==> src/rtl/dmem_responder.sv <==
// Data-memory responder: valid/ready request port, WAIT_CYCLES wait states, one response pulse per request.
// Optional feature: define DMEM_BOUNDS_EN to flag and suppress accesses at or above DEPTH_WORDS*4.
module dmem_responder #(
    parameter int DEPTH_WORDS = 64,
    parameter int WAIT_CYCLES = 2
) (
    input  logic        clk,
    input  logic        reset,
    input  logic        req_valid,
    output logic        req_ready,
    input  logic        req_we,
    input  logic [31:0] req_addr,
    input  logic [31:0] req_wdata,
    input  logic [3:0]  req_be,
    output logic        resp_valid,
    output logic [31:0] resp_rdata,
    output logic        resp_err,
    output logic        busy
);
    localparam int AW = $clog2(DEPTH_WORDS);

    localparam logic [1:0] S_IDLE = 2'd0;
    localparam logic [1:0] S_WAIT = 2'd1;
    localparam logic [1:0] S_RESP = 2'd2;

    typedef struct packed {
        logic        we;
        logic [31:0] addr;
        logic [31:0] wdata;
        logic [3:0]  be;
    } req_t;

    logic [1:0]    state;
    logic [3:0]    cnt;
    req_t          lat;
    req_t          cur;
    logic [31:0]   mem [DEPTH_WORDS];
    logic          accept;
    logic          enter_resp;
    logic [AW-1:0] idx;
    logic          addr_err;
    logic [31:0]   bmask;
    logic          unused_addr;

    assign req_ready  = reset && (state == S_IDLE);
    assign resp_valid = (state == S_RESP);
    assign busy       = (state != S_IDLE);
    assign accept     = req_valid && req_ready;

    // With zero wait states the commit happens on the accept edge, so it must see the live request.
    assign cur        = (state == S_IDLE) ? '{we: req_we, addr: req_addr, wdata: req_wdata, be: req_be} : lat;
    assign enter_resp = (accept && (WAIT_CYCLES == 0)) || ((state == S_WAIT) && (cnt == 4'd1));
    assign idx        = cur.addr[AW+1:2];

`ifdef DMEM_BOUNDS_EN
    assign addr_err = (cur.addr >= 32'(DEPTH_WORDS * 4));
`else
    assign addr_err = 1'b0;
`endif
    assign unused_addr = ^{cur.addr[31:AW+2], cur.addr[1:0]};

    always_comb begin
        bmask = '0;
        for (int i = 0; i < 4; i++) bmask[8*i +: 8] = {8{cur.be[i]}};
    end

    always_ff @(posedge clk) begin
        if (!reset) begin
            state      <= S_IDLE;
            cnt        <= '0;
            lat        <= '0;
            resp_rdata <= '0;
            resp_err   <= 1'b0;
        end else begin
            case (state)
                S_IDLE: if (accept) begin
                    lat   <= cur;
                    cnt   <= 4'(WAIT_CYCLES);
                    state <= (WAIT_CYCLES == 0) ? S_RESP : S_WAIT;
                end
                S_WAIT: begin
                    cnt <= cnt - 4'd1;
                    if (cnt == 4'd1) state <= S_RESP;
                end
                S_RESP:  state <= S_IDLE;
                default: state <= S_IDLE;
            endcase
            if (enter_resp) begin
                resp_rdata <= (cur.we || addr_err) ? 32'h0 : mem[idx];
                resp_err   <= addr_err;
            end
        end
    end

    // Storage is deliberately not reset; gating on reset drops a store still in flight.
    always_ff @(posedge clk) begin
        if (reset && enter_resp && cur.we && !addr_err)
            mem[idx] <= (mem[idx] & ~bmask) | (cur.wdata & bmask);
    end
endmodule
==> config.mk <==
export PLATFORM = asap7
export DESIGN_NAME = dmem_responder
export DESIGN_NICKNAME = d
export VERILOG_FILES = /design/src/rtl/dmem_responder.sv
export SDC_FILE = /design/constraint.sdc
export NUM_CORES = 2
export LEC_CHECK = 0
export ABC_CLOCK_PERIOD_IN_PS = 570
export BUFFER_PORTS_ARGS = -buffer_cell BUFx2_ASAP7_75t_R
export CELL_PAD_IN_SITES_DETAIL_PLACEMENT = 0
export CELL_PAD_IN_SITES_GLOBAL_PLACEMENT = 2
export CORE_MARGIN = 2
export CORE_UTILIZATION = 33
export CORNER = TC
export CTS_BUF_LIST = BUFx8_ASAP7_75t_R
export CTS_CLUSTER_DIAMETER = 20
export CTS_CLUSTER_SIZE = 16
export DETAILED_ROUTE_END_ITERATION = 8
export GPL_TIMING_DRIVEN = 0
export PLACE_DENSITY = 0.65
export SYNTH_ARGS = -nofsm -noshare
export SYNTH_HDL_FRONTEND = slang
export SYNTH_SLANG_ARGS = --single-unit
==> constraint.sdc <==
# times in ps, capacitances in fF
create_clock -name clk -period 570 [get_ports clk]
set_clock_uncertainty 15 [all_clocks]
set_input_delay 28.5 -clock clk [delete_from_list [all_inputs] [get_ports clk]]
set_output_delay 28.5 -clock clk [all_outputs]
set_load 0.5 [all_outputs]
* Yosys cells after proc, flatten, opt, wreduce, memory -nomap -nowiden
Memories as Yosys holds them, arrays and structs flattened.
Cells that the tools add are included.
** Storage, ports and cells
- Bits in registers :: 107
- RAM bits :: 2048
- Input port bits :: 72
- Output and inout port bits :: 36
- Word-level logic and storage cells :: 38
- Memories :: 1
** Memories
- mem :: depth 64, bits a word 32, rd ports 1, clocked after memory_dff 0, wr ports 1, RTL line 37 : logic [31:0] mem [DEPTH_WORDS];
** Cells by class
- Add/sub/neg operators :: 1
- Eq/ne operators :: 5
- Muxes and demuxes :: 9
- Bitwise operators :: 4
- Reductions and logical operators :: 11
** Operator list (number)
- $mux W69 :: 1
- $and A32 B32 Y32 :: 2
- $mux W32 :: 1
- $not A32 Y32 :: 1
- $or A32 B32 Y32 :: 1
- $pmux W4 S2 :: 1
- $reduce_and A2 Y1 :: 3
- $logic_and A1 B1 Y1 :: 5
- $eq A4 B1 Y1 const B :: 1
- $mux W2 :: 2
- $mux W4 :: 1
- $pmux W2 S2 :: 1
- $reduce_bool A2 Y1 :: 2
- $sub A4 B1 Y4 const B :: 1
- $eq A2 B1 Y1 const B :: 1
- $eq A2 B2 Y1 const B :: 1
- $logic_not A2 Y1 :: 1
- $mux W1 :: 2
- $ne A2 B1 Y1 const B :: 1
- $ne A2 B2 Y1 const B :: 1

* Logic depth before layout (Yosys ltp)
- Depth in word-level cells :: 6
- Gate-level depth with buffers :: 14
- Mapped depth without buffers :: 8

* Least setup slack after synthesis
No wires, ideal clock.
- Path type :: reg2reg
- Start point :: register state[1]
- End point :: memory mem[9][14]
- Setup time :: 18.0 ps
- Arrival :: 403.1 ps
- Data required time :: 537.0 ps
- Setup slack :: 133.9 ps
- Cell stages (with the launch flop) :: 13
- Buffers on the path :: 5
- Period minus slack after synthesis :: 436.1 ps
- Cell sequence :: DFFHQNx1 > AND2x4 > BUFx2 > BUFx2 > OA21x2 > OR4x1 > BUFx3 > OR3x1 > BUFx3 > BUFx6f > NAND2x1 > OA21x2 > OA21x2
** On the way
- Longest elaborated chain between the ends :: 6
- Elaborated cells on any way between the ends :: 13
- Classes of those cells :: eq/ne: 1; mux: 3; bitwise: 4; reduce/logical: 4; memory: 1
** RTL lines
- start, declared :: RTL line 33 : logic [1:0] state;
- start signal, assigned :: RTL line 79 : state <= (WAIT_CYCLES == 0) ? S_RESP : S_WAIT;
- parallel branches: the longest is 6 deep, another holds $mem_v2 Z64 W32
- end, declared :: RTL line 37
Several ways; the timed one is not identified.

* Worst setup path after layout
- Start point :: register state[1]
- End point :: memory mem[24][30]
Same word-level chain as after synthesis.

==> summary.md <==
| Metric | Value |
|---|---|
| Antenna Nets Post-Route | `0` |
| Number of antenna diodes | `0` |
| Failing checks | `negative setup slack` |
| Largest family of logic cells by synthesized area | `compound AO/OA/AOI/OAI gates` |
| Share of cells above drive strength 1 | `51.9%` |
| Die Wd | `83.4 um` |
| DRT iter0 DRCs | `4836` |
| Synth cell types | `33` |
| P&R area growth vs syn | `5.96%` |
| CTS tree | `built` |
| DR pass1 iterations | `6` |
| First-pass GRT wire length | `173 mm` |
| Vias per inst | `11.3` |
| Total power | `12.1 mW` |
| Final worst setup slack | `-140 ps` |
| Seq/Total Area, Yosys | `29.8%` |
| Crit-path max FO | `10` |
| Total congestion overflow | `0` |
| Root buffer cell | `BUFx8` |
| Status | `finished with violations` |
| Drc violations | `0` |
| Nets | `17800` |
| Syn Area/Cell | `0.122 um^2` |
| Post-DP HPWL | `110 mm` |
| Fmax | `1410 MHz` |
| Num rows | `293` |
| Post-synthesis simple-gate area fraction | `19.6%` |
| Critical Path RT | `698 ps` |
| RD Place Congestion | `0.808` |
| Starting Density | `33.1%` |
| Max-cap viol count | `0` |
| H-Tree Depth | `4` |
| Worst-Skew Late Latency | `164 ps` |
| # IOs | `108` |
| Yosys warnings | `1` |
| GR Util All Layers | `23.7%` |
| RSZ-0062 raised after global routing | `yes` |
| Tmin final | `710 ps` |
| Critical path endpoint category | `flip-flop` |
| Vias in the first global route | `154000` |
| Hold Fails Final Rpt | `0` |
| Worst Tran Pin Value | `194 ps` |
| Final non-filler cell area | `2200 um^2` |
| Setup violations, final | `2088` |
| HP Class | `input port to flip-flop` |
| XOR/XNOR Fraction of Synth Area | `0%` |
| Final worst-path cycle share | `125%` |
| CTS sink cnt | `2129` |
| Die Ht | `83.4 um` |
| Die area | `6950 um^2` |
| Syn_nets | `17200` |
| Largest net degree at the start of global routing | `17` |
| Synthesized area | `2080 um^2` |
| Post-synthesis adder-cell area fraction | `0%` |
| Detailed-route via count | `212000` |
| VDD IR max | `2.20 mV` |
| Per-cell routed wire length | `7.79 um` |
| Clk buf depth | `4` |
| Number of synthesized register bits | `2129` |
| Leakage power total | `2360 nW` |
| Critical path class | `flip-flop to flip-flop` |
| Relative slew slack | `39.3%` |
| CTS clk-pin slew, worst paths | `21 ps` |
| Placed Area | `2120 um^2` |
| Critical Path Start Type | `flip-flop` |
| Core area | `6280 um^2` |
| Crit path DAT | `838 ps` |
| Routed WL | `146 mm` |
| Power per cell area | `5490 nW/um^2` |
| Compound-gate portion of the synthesized area | `41.1%` |
| Input/output buffers | `80` |
| Cells after Synth | `17100` |
| Cts bufs inserted | `155` |
| Slew Viols, Final | `0` |
[placed cells by master, fill, tap and decap left out, types with 8 or more instances in the layout]
| master | n |
|---|---|
| OAI22x1 | 20 |
| BUFx12f | 74 |
| OA21x2 | 3340 |
| OR4x2 | 40 |
| BUFx2 | 1627 |
| AO32x2 | 16 |
| INVx1 | 552 |
| OR2x2 | 939 |
| AND2x2 | 792 |
| OA211x2 | 1311 |
| OR3x1 | 31 |
| BUFx6f | 249 |
| AOI221x1 | 738 |
| OR4x1 | 235 |
| NOR2x1 | 1063 |
| AND3x1 | 45 |
| AO21x1 | 2148 |
| BUFx4f | 137 |
| BUFx4 | 8 |
| BUFx10 | 8 |
| AO22x1 | 66 |
| DFFHQNx1 | 2127 |
| AO32x1 | 73 |
| OR3x2 | 16 |
| BUFx8 | 157 |
| BUFx3 | 466 |
| NAND2x1 | 1430 |
[cell type report]
cell class	instances	area (um^2)
plain buffers	2065	192
clock buffers	157	27.5
clock inverters	11	1.20
fillers	31400	4070
inverters	559	24.7
multi-input cells	12300	1260
flip-flops and latches	2129	621
well taps	1028	30.0
tie cells	1	0.0437
repair buffers	515	43.4
[routing by layer]
layer / part of all wire (%) / GRT usage (%) / wire, um
M2: 30 / 44.1 / 44600
M5: 8.7 / 12.3 / 12800
M3: 41 / 41.3 / 59600
M7: 0.11 / 0.116 / 155
M6: 0.70 / 0.990 / 1030
M4: 19 / 19.6 / 28200
[synth_stat cells, drive strengths merged]
cell type     n  area, um^2
OR4         275        28.1
AND3         45        3.94
AOI221      738         151
AO21       2149         188
AND4          3       0.306
DFFHQN     2129         621
TIELO         1      0.0437
NOR2       1063        93.0
AO32         89        10.4
NAND2      1434         126
OR2         941        82.3
AND2        793        69.4
AND5          2       0.233
OA211      1311         153
AO22         66        8.66
OA21       3340         341
OR5           6       0.700
AOI21         2       0.233
BUF        2071         172
INV         559        24.5
OAI22        20        2.92
OR3          47        4.20
OAI21         4       0.467
NAND3         1       0.160
[path summary, 6_finish.rpt]
check | to | start | cells after the start | slack (ps)
setup reg to reg | mem[24][30]$_DFFE_PP_ | state[1]$_SDFFE_PN0P_ | 14 | -140
setup / recovery | mem[24][30]$_DFFE_PP_ | state[1]$_SDFFE_PN0P_ | 14 | -140
hold / removal | mem[63][24]$_DFFE_PP_ | req_be[3] | 7 | 20
hold reg to reg | resp_rdata[18]$_SDFFE_PN0P_ | resp_rdata[18]$_SDFFE_PN0P_ | 2 | 53
[power by group]
group          switching (mW)  internal (mW)
Clock                    1.68          0.957
Combinational            3.30           1.53
Sequential              0.125           4.50
[cell families (layout without fill, tap and decap cells)]
family                 Yosys count  count (layout)
other                            1               1
AND/OR/NAND/NOR               4610            4610
buffers and inverters         2630            3307
flip-flops                    2129            2129
AO/OA/AOI/OAI                 7719            7719
[timing repair]
action | 4_1_cts | 5_1_grt
hold buffers | 329 | 1
setup endpoints to repair | 2124 | 2090
pin swaps | 34 | 45
resized for setup | 650 | 275
gates cloned | 15 | 13
hold endpoints to repair | 243 | 2
setup buffers | 27 | 51
[critical path, stage by stage, from the launching register on]
cell,delay (ps)
DFFHQNx2,84
AND2x4,38
INVx5,13
BUFx12f,22
BUFx12f,28
BUFx12f,28
BUFx12f,28
BUFx3,23
AOI221x1,24
OR4x2,74
AO32x1,46
OR4x1,54
BUFx6f,38
BUFx3,49
OA21x2,33
[stage by stage]
step                      setup slack (ps)  TNS, ps  hold WS, ps  util (%)  instances
after floorplan                        134        0         18.3         -      17100
after global placement                -218  -329333         50.7      33.7      18200
after detailed placement              -217  -323507         50.7      33.7      18200
after CTS                             -118  -168200        0.414      34.9      18700
after global routing                  -120  -181335         14.6      35.1      18800
final                                 -140  -210365         20.3      35.1      18800
[state kept, by name, summed over array words and instances (netlist names)]
signal / cells
cnt: 4
resp_rdata: 32
state: 2
mem: 2048
lat: 43
(Power assumes the default switching activity.)
